<file path="src/rtl/mux4_rr_arbiter.sv">
// Four-input round-robin mux with a one-entry registered output stage.
// A grant may stay on one requester for up to MAX_BURST consecutive beats.
module mux4_rr_arbiter #(
   parameter int WIDTH     = 64,
   parameter int SEL_WIDTH = 2,
   parameter int MAX_BURST = 4
) (
   input  logic                 clk,
   input  logic                 rst,
   input  logic [3:0]           req_valid,
   input  logic [WIDTH-1:0]     data0,
   input  logic [WIDTH-1:0]     data1,
   input  logic [WIDTH-1:0]     data2,
   input  logic [WIDTH-1:0]     data3,
   output logic [3:0]           req_ready,
   output logic                 out_valid,
   input  logic                 out_ready,
   output logic [WIDTH-1:0]     out_data,
   output logic [SEL_WIDTH-1:0] out_sel
);

   typedef enum logic {EMPTY, FULL} state_t;

   state_t               state, state_nxt;
   logic [SEL_WIDTH-1:0] cur, grant, idx;
   logic [3:0]           cnt, cnt_nxt;
   logic                 can_load, load, lock, found;
   logic [WIDTH-1:0]     dsel;

   assign out_valid = (state == FULL);
   assign can_load  = !out_valid || out_ready;
   // Gate with rst so nothing is accepted while reset discards state.
   assign load      = !rst && can_load && (req_valid != 4'b0);
   assign lock      = (cnt != 4'd0) && (cnt < 4'(MAX_BURST)) && req_valid[cur];
   assign cnt_nxt   = lock ? cnt + 4'd1 : 4'd1;
   assign req_ready = load ? (4'b0001 << grant) : 4'b0000;

   // Search order cur+1 .. cur+4 (wraps back to cur last).
   always_comb begin
      grant = cur;
      found = 1'b0;
      idx   = cur;
      for (int k = 1; k <= 4; k++) begin
         idx = cur + SEL_WIDTH'(k);
         if (!found && req_valid[idx]) begin
            grant = idx;
            found = 1'b1;
         end
      end
      if (lock) grant = cur;
   end

   always_comb begin
      dsel = data0;
      case (grant)
         2'd1:    dsel = data1;
         2'd2:    dsel = data2;
         2'd3:    dsel = data3;
         default: dsel = data0;
      endcase
   end

   always_ff @(posedge clk) begin
      if (rst) state <= EMPTY;
      else     state <= state_nxt;
   end

   always_comb begin
      state_nxt = state;
      case (state)
         EMPTY:   if (req_valid != 4'b0) state_nxt = FULL;
         FULL:    if (out_ready && req_valid == 4'b0) state_nxt = EMPTY;
         default: state_nxt = EMPTY;
      endcase
   end

   always_ff @(posedge clk) begin
      if (rst) begin
         out_data <= '0;
         out_sel  <= '0;
         cur      <= '1;
         cnt      <= 4'd0;
      end else if (load) begin
         out_data <= dsel;
         out_sel  <= grant;
         cur      <= grant;
         cnt      <= cnt_nxt;
      end else if (can_load) begin
         cnt      <= 4'd0;
      end
   end

endmodule

</file>
<file path="config.mk">
export PLATFORM = asap7
export DESIGN_NAME = mux4_rr_arbiter
export DESIGN_NICKNAME = d
export VERILOG_FILES = /design/src/rtl/mux4_rr_arbiter.sv
export SDC_FILE = /design/constraint.sdc
export NUM_CORES = 1
export LEC_CHECK = 0
export BUFFER_PORTS_ARGS = -buffer_cell BUFx2_ASAP7_75t_R
export CORE_AREA = 1 1 16.2 16.4
export CORNER = TC
export CTS_BUF_LIST = BUFx8_ASAP7_75t_R
export DETAILED_ROUTE_END_ITERATION = 12
export DIE_AREA = 0 0 17.2 17.4
export PLACE_DENSITY = 0.69
export SLEW_MARGIN = 40
export SYNTH_ARGS = -nofsm -noshare
export SYNTH_HDL_FRONTEND = slang
export SYNTH_SLANG_ARGS = --single-unit
</file>
<file path="constraint.sdc">
# times in ps, capacitances in fF
create_clock -name clk -period 325 [get_ports clk]
set_input_delay 48.75 -clock clk [delete_from_list [all_inputs] [get_ports clk]]
set_output_delay 48.75 -clock clk [all_outputs]
set_load 1 [all_outputs]
</file>
<file path="asap7_excerpts/config.mk">
# From asap7/config.mk (excerpt)
# A value set with ?= is a default, which the design's own settings replace.
export DONT_USE_CELLS          = *x1p*_ASAP7* *xp*_ASAP7*
export DONT_USE_CELLS          += SDF* ICG*
export PLACE_DENSITY ?= 0.60
export MIN_ROUTING_LAYER       ?= M2
export MIN_CLK_ROUTING_LAYER   ?= M4
export MAX_ROUTING_LAYER       ?= M7
</file>
<file path="asap7_excerpts/tech.lef">
# From asap7/lef/asap7_tech_1x_201209.lef (excerpt)
LAYER M1
  TYPE ROUTING ;
  DIRECTION VERTICAL ;
  PITCH 0.036 ;
  WIDTH 0.018 ;
END M1
LAYER M2
  TYPE ROUTING ;
  DIRECTION HORIZONTAL ;
  WIDTH 0.018 ;
  PITCH 0.045 0.036 ;
END M2
LAYER M3
  TYPE ROUTING ;
  DIRECTION VERTICAL ;
  PITCH 0.036 ;
  WIDTH 0.018 ;
END M3
LAYER M4
  TYPE ROUTING ;
  DIRECTION HORIZONTAL ;
  PITCH 0.048 ;
  WIDTH 0.024 ;
END M4
LAYER M5
  TYPE ROUTING ;
  DIRECTION VERTICAL ;
  PITCH 0.048 ;
  WIDTH 0.024 ;
END M5
LAYER M6
  TYPE ROUTING ;
  DIRECTION HORIZONTAL ;
  PITCH 0.064 ;
  WIDTH 0.032 ;
END M6
LAYER M7
  TYPE ROUTING ;
  DIRECTION VERTICAL ;
  PITCH 0.064 ;
  WIDTH 0.032 ;
  TYPE ROUTING ;
  DIRECTION VERTICAL ;
END M7
# From asap7/lef/asap7sc7p5t_28_R_1x_220121a.lef (excerpt)
SITE asap7sc7p5t
  CLASS CORE ;
  SIZE 0.054 BY 0.270 ;
END asap7sc7p5t
</file>
<file path="asap7_excerpts/setRC.tcl">
# From asap7/setRC.tcl (excerpt)
# kohm/um and fF/um, for estimates until the routed wires are extracted.
set_layer_rc -layer M2 -resistance 4.62311E-02 -capacitance 1.84542E-01
set_layer_rc -layer M3 -resistance 3.63251E-02 -capacitance 1.53955E-01
set_layer_rc -layer M4 -resistance 2.03083E-02 -capacitance 1.89434E-01
set_layer_rc -layer M5 -resistance 1.93005E-02 -capacitance 1.71593E-01
set_layer_rc -layer M6 -resistance 1.18619E-02 -capacitance 1.76146E-01
set_layer_rc -layer M7 -resistance 1.25311E-02 -capacitance 1.47030E-01
set_wire_rc -signal -resistance 3.23151E-02 -capacitance 1.73323E-01
set_wire_rc -clock -resistance 5.13971E-02 -capacitance 1.44549E-01
</file>
<file path="asap7_excerpts/cells.lib">
/* An excerpt, not the whole library; the values are those that the flow read. Cells: for some kinds
   of gate, the type with the most instances after synthesis. Some cells of the worst setup path
   after synthesis are included. Delay tables are given for some arcs of that path. Where several
   tables fit an arc's edges, the slowest sets its delay; tables that set no delay on this path are
   left out. Units and nominal conditions, the same in each file, are given once. Everything else is
   left out. */
/* asap7/lib/NLDM/asap7sc7p5t_AO_RVT_TT_nldm_211120.lib.gz */
library (asap7sc7p5t_AO_RVT_TT_nldm_211120) {
  delay_model : table_lookup;
  capacitive_load_unit (1,ff);
  leakage_power_unit : "1pW";
  time_unit : "1ps";
  voltage_unit : "1V";
  nom_temperature : 25;
  nom_voltage : 0.7;
  operating_conditions (PVT_0P7V_25C) {
    process : 1;
    temperature : 25;
    voltage : 0.7;
  }
  lu_table_template (delay_template_7x7_x1) {
    variable_1 : input_net_transition;
    variable_2 : total_output_net_capacitance;
  }
  cell (AO22x1_ASAP7_75t_R) {
    area : 0.13122;
    pin (Y) {
      direction : output;
      function : "(A1 * A2) + (B1 * B2)";
      timing () {
        related_pin : "A2";
        timing_sense : positive_unate;
        timing_type : combinational;
        when : "(A1 * !B1 * B2)";
        cell_fall (delay_template_7x7_x1) {
          index_1 ("5, 10, 20, 40, 80, 160, 320");
          index_2 ("0.72, 1.44, 2.88, 5.76, 11.52, 23.04, 46.08");
          values ( \
            "24.6323, 27.9206, 33.4818, 43.4016, 62.3193, 99.7358, 174.408", \
            "25.9338, 29.2303, 34.7925, 44.7076, 63.6416, 101.052, 175.727", \
            "28.4602, 31.7514, 37.3044, 47.2242, 66.1503, 103.579, 178.246", \
            "33.1199, 36.4404, 42.009, 51.9791, 70.92, 108.338, 183.011", \
            "40.1289, 43.6502, 49.4464, 59.5802, 78.6168, 116.007, 190.679", \
            "49.9659, 53.7622, 59.8426, 70.2551, 89.4454, 127.023, 201.68", \
            "64.1921, 68.4872, 75.052, 85.9262, 105.266, 142.701, 217.482" \
          );
        }
      }
    }
    pin (A1) {
      direction : input;
      capacitance : 0.373286;
    }
    pin (A2) {
      direction : input;
      capacitance : 0.408576;
    }
    pin (B1) {
      direction : input;
      capacitance : 0.396932;
    }
    pin (B2) {
      direction : input;
      capacitance : 0.423442;
    }
  }
}
/* asap7/lib/NLDM/asap7sc7p5t_INVBUF_RVT_TT_nldm_220122.lib.gz */
library (asap7sc7p5t_INVBUF_RVT_TT_nldm_211120) {
  lu_table_template (delay_template_7x7_x1) {
    variable_1 : input_net_transition;
    variable_2 : total_output_net_capacitance;
  }
  cell (BUFx6f_ASAP7_75t_R) {
    area : 0.1458;
    pin (Y) {
      direction : output;
      function : "A";
      timing () {
        related_pin : "A";
        timing_sense : positive_unate;
        timing_type : combinational;
        cell_rise (delay_template_7x7_x1) {
          index_1 ("5, 10, 20, 40, 80, 160, 320");
          index_2 ("2.88, 5.76, 11.52, 23.04, 46.08, 92.16, 184.32");
          values ( \
            "14.6889, 17.1104, 21.3629, 29.3102, 44.8283, 75.684, 137.297", \
            "16.4199, 18.8364, 23.095, 31.0416, 46.5694, 77.4367, 139.047", \
            "19.7255, 22.1322, 26.3731, 34.3126, 49.7557, 80.5637, 142.182", \
            "24.7103, 27.1907, 31.4782, 39.4574, 54.9336, 85.8037, 147.427", \
            "31.5073, 34.1041, 38.4662, 46.4557, 61.9693, 92.7839, 154.335", \
            "40.4254, 43.3018, 47.886, 55.9021, 71.342, 102.21, 164.215", \
            "51.7087, 55.0676, 60.1395, 68.4044, 83.7605, 114.497, 176.085" \
          );
        }
      }
    }
    pin (A) {
      direction : input;
      capacitance : 1.20287;
    }
  }
  cell (INVx1_ASAP7_75t_R) {
    area : 0.04374;
    leakage_power () {
      value : 51.1588;
    }
    pin (Y) {
      direction : output;
      function : "!A";
    }
    pin (A) {
      direction : input;
      capacitance : 0.619928;
    }
  }
}
/* asap7/lib/NLDM/asap7sc7p5t_SEQ_RVT_TT_nldm_220123.lib */
library (asap7sc7p5t_SEQ_RVT_TT_nldm_220123) {
  cell (DFFHQNx1_ASAP7_75t_R) {
    area : 0.2916;
    leakage_power () {
      value : 229.737;
    }
    pin (QN) {
      direction : output;
      function : "IQN";
    }
    pin (CLK) {
      direction : input;
      capacitance : 0.474736;
    }
    pin (D) {
      direction : input;
      capacitance : 0.558822;
    }
    ff (IQN,IQNN) {
      clocked_on : "CLK";
      next_state : "!D";
    }
  }
}
/* asap7/lib/NLDM/asap7sc7p5t_SIMPLE_RVT_TT_nldm_211120.lib.gz */
library (asap7sc7p5t_SIMPLE_RVT_TT_nldm_211120) {
  lu_table_template (delay_template_7x7_x1) {
    variable_1 : input_net_transition;
    variable_2 : total_output_net_capacitance;
  }
  cell (AND2x2_ASAP7_75t_R) {
    area : 0.08748;
    leakage_power () {
      value : 149.786;
    }
    pin (Y) {
      direction : output;
      function : "(A * B)";
      timing () {
        related_pin : "B";
        timing_sense : positive_unate;
        timing_type : combinational;
        cell_fall (delay_template_7x7_x1) {
          index_1 ("5, 10, 20, 40, 80, 160, 320");
          index_2 ("1.44, 2.88, 5.76, 11.52, 23.04, 46.08, 92.16");
          values ( \
            "19.0076, 22.1021, 27.4, 37.0981, 55.9564, 93.4625, 168.359", \
            "20.6979, 23.8095, 29.1045, 38.8141, 57.6798, 95.1968, 170.106", \
            "24.3725, 27.4639, 32.7735, 42.4365, 61.305, 98.8263, 173.737", \
            "30.8326, 34.0313, 39.3245, 49.0644, 67.8802, 105.382, 180.273", \
            "39.9316, 43.3393, 48.9381, 58.8166, 77.7734, 115.191, 190.062", \
            "52.7046, 56.5145, 62.5248, 72.6568, 91.5942, 129.17, 203.843", \
            "70.514, 74.9035, 81.5415, 92.181, 111.274, 148.692, 223.792" \
          );
        }
      }
    }
    pin (A) {
      direction : input;
      capacitance : 0.483326;
    }
    pin (B) {
      direction : input;
      capacitance : 0.526322;
    }
  }
  cell (OR3x1_ASAP7_75t_R) {
    area : 0.08748;
    leakage_power () {
      value : 98.7865;
    }
    pin (Y) {
      direction : output;
      function : "(A) + (B) + (C)";
    }
    pin (A) {
      direction : input;
      capacitance : 0.591509;
    }
    pin (B) {
      direction : input;
      capacitance : 0.553062;
    }
    pin (C) {
      direction : input;
      capacitance : 0.553348;
    }
  }
}
</file>
# == Word-level counts from Yosys, hierarchy flattened ==
# Index checks and enable logic that the tools add are counted.
# word_totals
input_bits,263
regBits,73
out_inout_bits,71
# classes
n_mux,24
addsub,4
n_eq_ne,3
bitwise,1
order_cmp,5
reduce_logical,18
shifts,1
# op_table
cell,n
$pmux W64 S3,1
$mux W4,4
$lt A2 B3 Y1 const B,4
$mux W2,5
$mux W1,9
$bmux W1 S2,4
$logic_and A1 B1 Y1,8
$reduce_bool A4 Y1,2
$logic_not A1 Y1,5
$add A2 B2 Y2 const B,2
$add A4 B1 Y4 const B,1
$eq A2 B2 Y1 const B,2
$logic_not A4 Y1,1
$lt A4 B3 Y1 const B,1
$shl A1 B2 Y4 const A,1
$add A2 B1 Y2 const B,1
$eq A2 B1 Y1 const B,1
$pmux W1 S2,1
$reduce_bool A2 Y1,1
$logic_or A1 B1 Y1,1
$not A1 Y1,1

# == Longest topological paths before layout ==
# logic_depth
word_depth,16
mapped_depth,10
depth_no_buf,7

# == Worst setup path before layout ==
# OpenSTA, ideal clock, no wires.
# synth_timing
path_kind,register to output
from,reg cur[0]
to,out req_ready[0]
t_arrival_ps,292.7
stages_incl_launch_ff,10
path_slack_ps,-16.4
n_path_buf,3
cell_sequence,DFFHQNx1 > BUFx6f > AND2x4 > AO22x1 > AND2x2 > OR4x2 > NAND2x2 > BUFx4f > BUFx6f > AND3x1
# synth_via
elab_chain_cells,16
elab_cells_between_ends,28
classes_between,3 x add/sub; 1 x shift; 17 x mux; 7 x reduce/logical
# synth_rtl
element,line,rtl
start: declaration,25,"logic [SEL_WIDTH-1:0] cur, grant, idx;"
start signal: assignment,86,cur <= grant;
$add A2 B1 Y2,44,idx = cur + SEL_WIDTH'(k);
$bmux W1 S2,45,if (!found && req_valid[idx]) begin
$mux W1 (implied by the code),45,
$mux W1,45,
$logic_not A1 Y1,45,
$logic_and A1 B1 Y1,45,
$mux W1,45,
$logic_not A1 Y1,45,
$logic_and A1 B1 Y1,45,
$mux W1,45,
$logic_not A1 Y1,45,
$logic_and A1 B1 Y1,45,
$mux W2,45,
$mux W2 (*),50,if (lock) grant = cur;
$shl A1 B2 Y4 (*),36,assign req_ready = load ? (4'b0001 << grant) : 4'b0000;
$mux W4 (*),36,
end: declaration,15,"output logic [3:0] req_ready,"
# Mark *: on every way between the ends. The rest lies on a longest branch, timed or not. The select of a mux whose other input is x is not followed.

# == Final worst setup path ==
# layout_timing
from,reg cur[1]
to,reg out_data[33]
# layout_via
elab_chain_cells,16
elab_cells_between_ends,30
classes_between,3 x add/sub; 3 x eq/ne; 17 x mux; 7 x reduce/logical
# layout_rtl
element,line,rtl
$add A2 B1 Y2,44,
$bmux W1 S2,45,
$mux W1 (implied by the code),45,
$mux W1,45,
$logic_not A1 Y1,45,
$logic_and A1 B1 Y1,45,
$mux W1,45,
$logic_not A1 Y1,45,
$logic_and A1 B1 Y1,45,
$mux W1,45,
$logic_not A1 Y1,45,
$logic_and A1 B1 Y1,45,
$mux W2,45,
$mux W2 (*),50,
$eq A2 B2 Y1 / $eq A2 B1 Y1 (equally long branches),55,case (grant)
$pmux W64 S3 (*),55,
end signal: assignment,84,out_data <= dsel;
end: declaration,18,"output logic [WIDTH-1:0] out_data,"
# Marked as above.
# A chain may end at the register's enable or synchronous reset.

# == Use of the excerpt's cells after synthesis ==
# synth_cells_by_type
cell_type,n,area_um2
AND2x2,175,15.309
INVx1,130,5.686
OR3x1,125,10.935
DFFHQNx1,72,20.995
BUFx6f,5,0.729
AO22x1,1,0.131
types not in the excerpt (25),272,36.683
total,780,90.469

# == Slew, load and delay along the worst setup path after synthesis ==
# OpenSTA, ideal clock, no wires.
# synth_path_start
path_kind,register to output
launch_clock_arrival_ps,0.0
# synth_path_arcs
cell_type,arc,edge_in_out,in_slew_ps,load_fF,cell_delay_ps,out_arrival_ps
DFFHQNx1,CLK->QN,rise->fall,0.0,1.20,47.2,47.2
BUFx6f,A->Y,fall->fall,22.9,8.56,26.2,73.4
AND2x4,A->Y,fall->fall,14.6,1.86,21.7,95.0
AO22x1,A2->Y,fall->fall,8.2,1.52,29.0,124.1
AND2x2,B->Y,fall->fall,16.5,0.57,21.2,145.3
OR4x2,D->Y,fall->fall,7.2,4.31,54.3,199.6
NAND2x2,B->Y,fall->rise,27.6,3.14,19.7,219.3
BUFx4f,A->Y,rise->rise,22.1,6.53,26.1,245.3
BUFx6f,A->Y,rise->rise,18.5,5.91,21.8,267.1
AND3x1,A->Y,rise->rise,13.1,1.00,25.6,292.7
# synth_path_end
t_arrival_ps,292.7
required_ps,276.2
path_slack_ps,-16.4

==> impl_results.md <==
- Outcome: complete, but fails checks
- Failing checks: setup timing
- Largest net degree at the start of global routing: 68
- Largest family of logic cells by synthesized area: simple AND/OR/NAND/NOR gates
- Endpoints failing setup: 70
- Power Density: 16800 nW/um^2
- I/O pin total: 334
- Clock latency on the worst-skew pair: 54 ps
- Number of global-route vias before repair: 8513
- CP endpoint kind: flop
- Placed Cells: 1214
- Fin. max-slew vios: 0
- Final nets: 1427
- Synth Register Bits: 72
- Post-layout instance count excluding filler cells: 1281
- FP Rows: 56
- GPL Wtd Cong: 0.582
- CP max FO: 11
- Leakage: 0.125 uW
- RSZ-0062 raised after global routing: yes
- Crit-path cells: BUFx3, AO221x1, OA211x2, OA21x2, BUFx3, BUFx6f, BUFx12f, BUFx12f, AND2x4, AO221x1, AO31x2
- Crit share post-route: 1.16
- Commonest non-fill, non-tap cell in the layout: BUFx2
- Worst IR Drop VDD: 5400 uV
- CTS tree: done
- Die width: 17.2 um
- Most frequent cells in the layout: BUFx2 (329), INVx1 (131), OR3x1 (125)
- Initial DRC count: 217
- Number of port buffers: 333
- M4 wire len: 352 um
- Compound-cell area share of the yosys netlist: 0.305
- XOR/XNOR Fraction of Synth Area: 0
- GR Util All Layers: 0.113
- Final Hold Vio Count: 0
- Wire length per cell: 2.34 um
- H-tree depth reported by CTS: 3
- Seq. cell area: 21.0 um^2
- ANT nets after route: 0
- YS warnings: 1
- Share of layout cells above drive strength 1: 0.609
- Slew margin rel.: 0.656
- Filler cell count: 1201
- Critical path class: flop to flop
- Clock tree buffer depth: 2
- Global-route wire length before repair: 4.31 mm
- Pre-antenna DRT Iters: 4
- Unique masters post-synth: 31
- Remaining routing DRC violations: 0
- CP startpoint kind: flop
- Worst Path Required: 375 ps
- Synth async-reset ratio: 0
- Worst setup margin: -52.2 ps
- Critical Path AT: 427 ps
- Main synth FF type: DFFHQNx1
- Root Buffer: BUFx8
- Fmax: 2650 MHz
- Post-Syn Nets: 1043
- Die area: 299 um^2
- Vias/cell: 6.90
- Max_cap viols: 0
- Synthesized netlist cell count: 780
- Slew of the pin with the lowest slew margin: 110 ps
- Clock transition at path regs: 17 ps
- ANT cells: 0
- Post-synthesis simple-gate area fraction: 0.334
- Synthesized area per cell: 0.116 um^2
- CTS Sinks: 72
- Die height: 17.4 um
- WL M2: 1.02 mm
- Area grow syn2layout: 50.3%
- Netlist Area Pre-Place: 90.5 um^2
- Sequential area share after synthesis: 0.232
- Via count: 8843
- M3 routed WL: 1.34 mm
- Register-to-register setup slack: -52 ps
- Hold Path Class: primary input to flop
- Clock Skews: 3.27 ps
- WL final: 3.00 mm
- Global route overflow: 0
- HPWL Detailed: 2.11 mm
- Worst path max stage delay: 69 ps
- Multi-input gate area: 61.4 um^2
- Crit path time final: 377 ps
- Core area: 229 um^2
- Slowest stage cell, crit path: DFFHQNx2
- Fin util: 0.593
- Initial Util: 0.394
- CTS buffer count: 9
- Adder-cell share of the synthesized area: 0
## kinds of logic after synthesis
logic type / count (synthesis)
flip-flops: 72
AO/OA/AOI/OAI: 162
AND/OR/NAND/NOR: 342
buffers and inverters: 204
## repair_timing
item,4_1_cts,5_1_grt
pin swaps,20,60
resized for setup,80,110
setup buffers,19,20
gates cloned,13,6
hold buffers,0,0
setup endpoints to repair,70,70
## layer usage
metal | global-route usage | vias to the layer above | share of wire
M4 | 0.0455 | 257 | 0.12
M2 | 0.232 | 4479 | 0.34
M5 | 0.0695 | 4 | 0.096
M7 | 0 | - | 0
M6 | 0 | 0 | 0
M3 | 0.212 | 688 | 0.45
M1 | - | 3415 | -
## registers in the layout (all words and copies together), names as in the netlist
signal and flops:
out_valid 1, out_sel 2, cur 2, cnt 3, out_data 64
## final cells by class
cell class / instances / share of cell area
multi-input cells: 504 / 0.452
clock inverters: 6 / 0.00311
repair buffers: 445 / 0.311
well taps: 112 / 0.0240
clock buffers: 10 / 0.0129
flip-flops and latches: 72 / 0.155
inverters: 132 / 0.0428
## final timing paths
| check | startpoint | endpoint | cells past startpoint |
|---|---|---|---|
| setup / recovery | cur[1] | out_data[33] | 11 |
| setup reg to reg | cur[1] | out_data[33] | 11 |
| hold / removal | out_ready | cnt[0] | 3 |
| hold reg to reg | out_data[59] | out_data[59] | 2 |
## synthesized netlist by cell type (2+ instances only)
master	count	area share
BUFx6f	5	0.0081
AO21x1	3	0.0029
BUFx2	54	0.044
NAND2x1	25	0.024
AND2x2	175	0.17
BUFx4f	2	0.0026
AO32x1	11	0.014
OAI21x1	11	0.014
AOI22x1	8	0.013
BUFx3	11	0.011
INVx2	2	0.0013
AO31x2	58	0.15
OA211x2	3	0.0039
AND3x1	5	0.0048
OR2x2	2	0.0019
NOR2x1	4	0.0039
OA21x2	6	0.0068
INVx1	130	0.063
AO221x1	58	0.093
DFFHQNx1	72	0.23
OR3x1	125	0.12
## worst max-delay path: cells and delay by family, from the launching register on
kind / cells / cell delay [ps]
AO/OA/AOI/OAI: 5 / 166
buffers and inverters: 5 / 108
flip-flops: 1 / 69
AND/OR/NAND/NOR: 1 / 22
## where the power goes
group	internal [uW]	total [uW]	leakage, uW	switching, uW
registers	426	477	0.0164	51.4
logic	931	1590	0.106	658
clock network	111	219	0.00282	107
total	1470	2290	0.125	817
## through the flow
stage	power, uW	hold WS, ps	setup slack [ps]	area, um^2	TNS [ps]
CTS	2080	25.3	-49.5	128	-1814
floorplan	1400	61.3	-7.70	90.7	-15.4
finish	2290	27.4	-52.2	136	-2852
global route	2360	26.0	-63.8	136	-3354
global placement	1660	62.7	-21.4	119	-1209
detailed placement	1670	63.0	-24.6	119	-1249
Note: power is estimated with default switching activity, not from simulation.
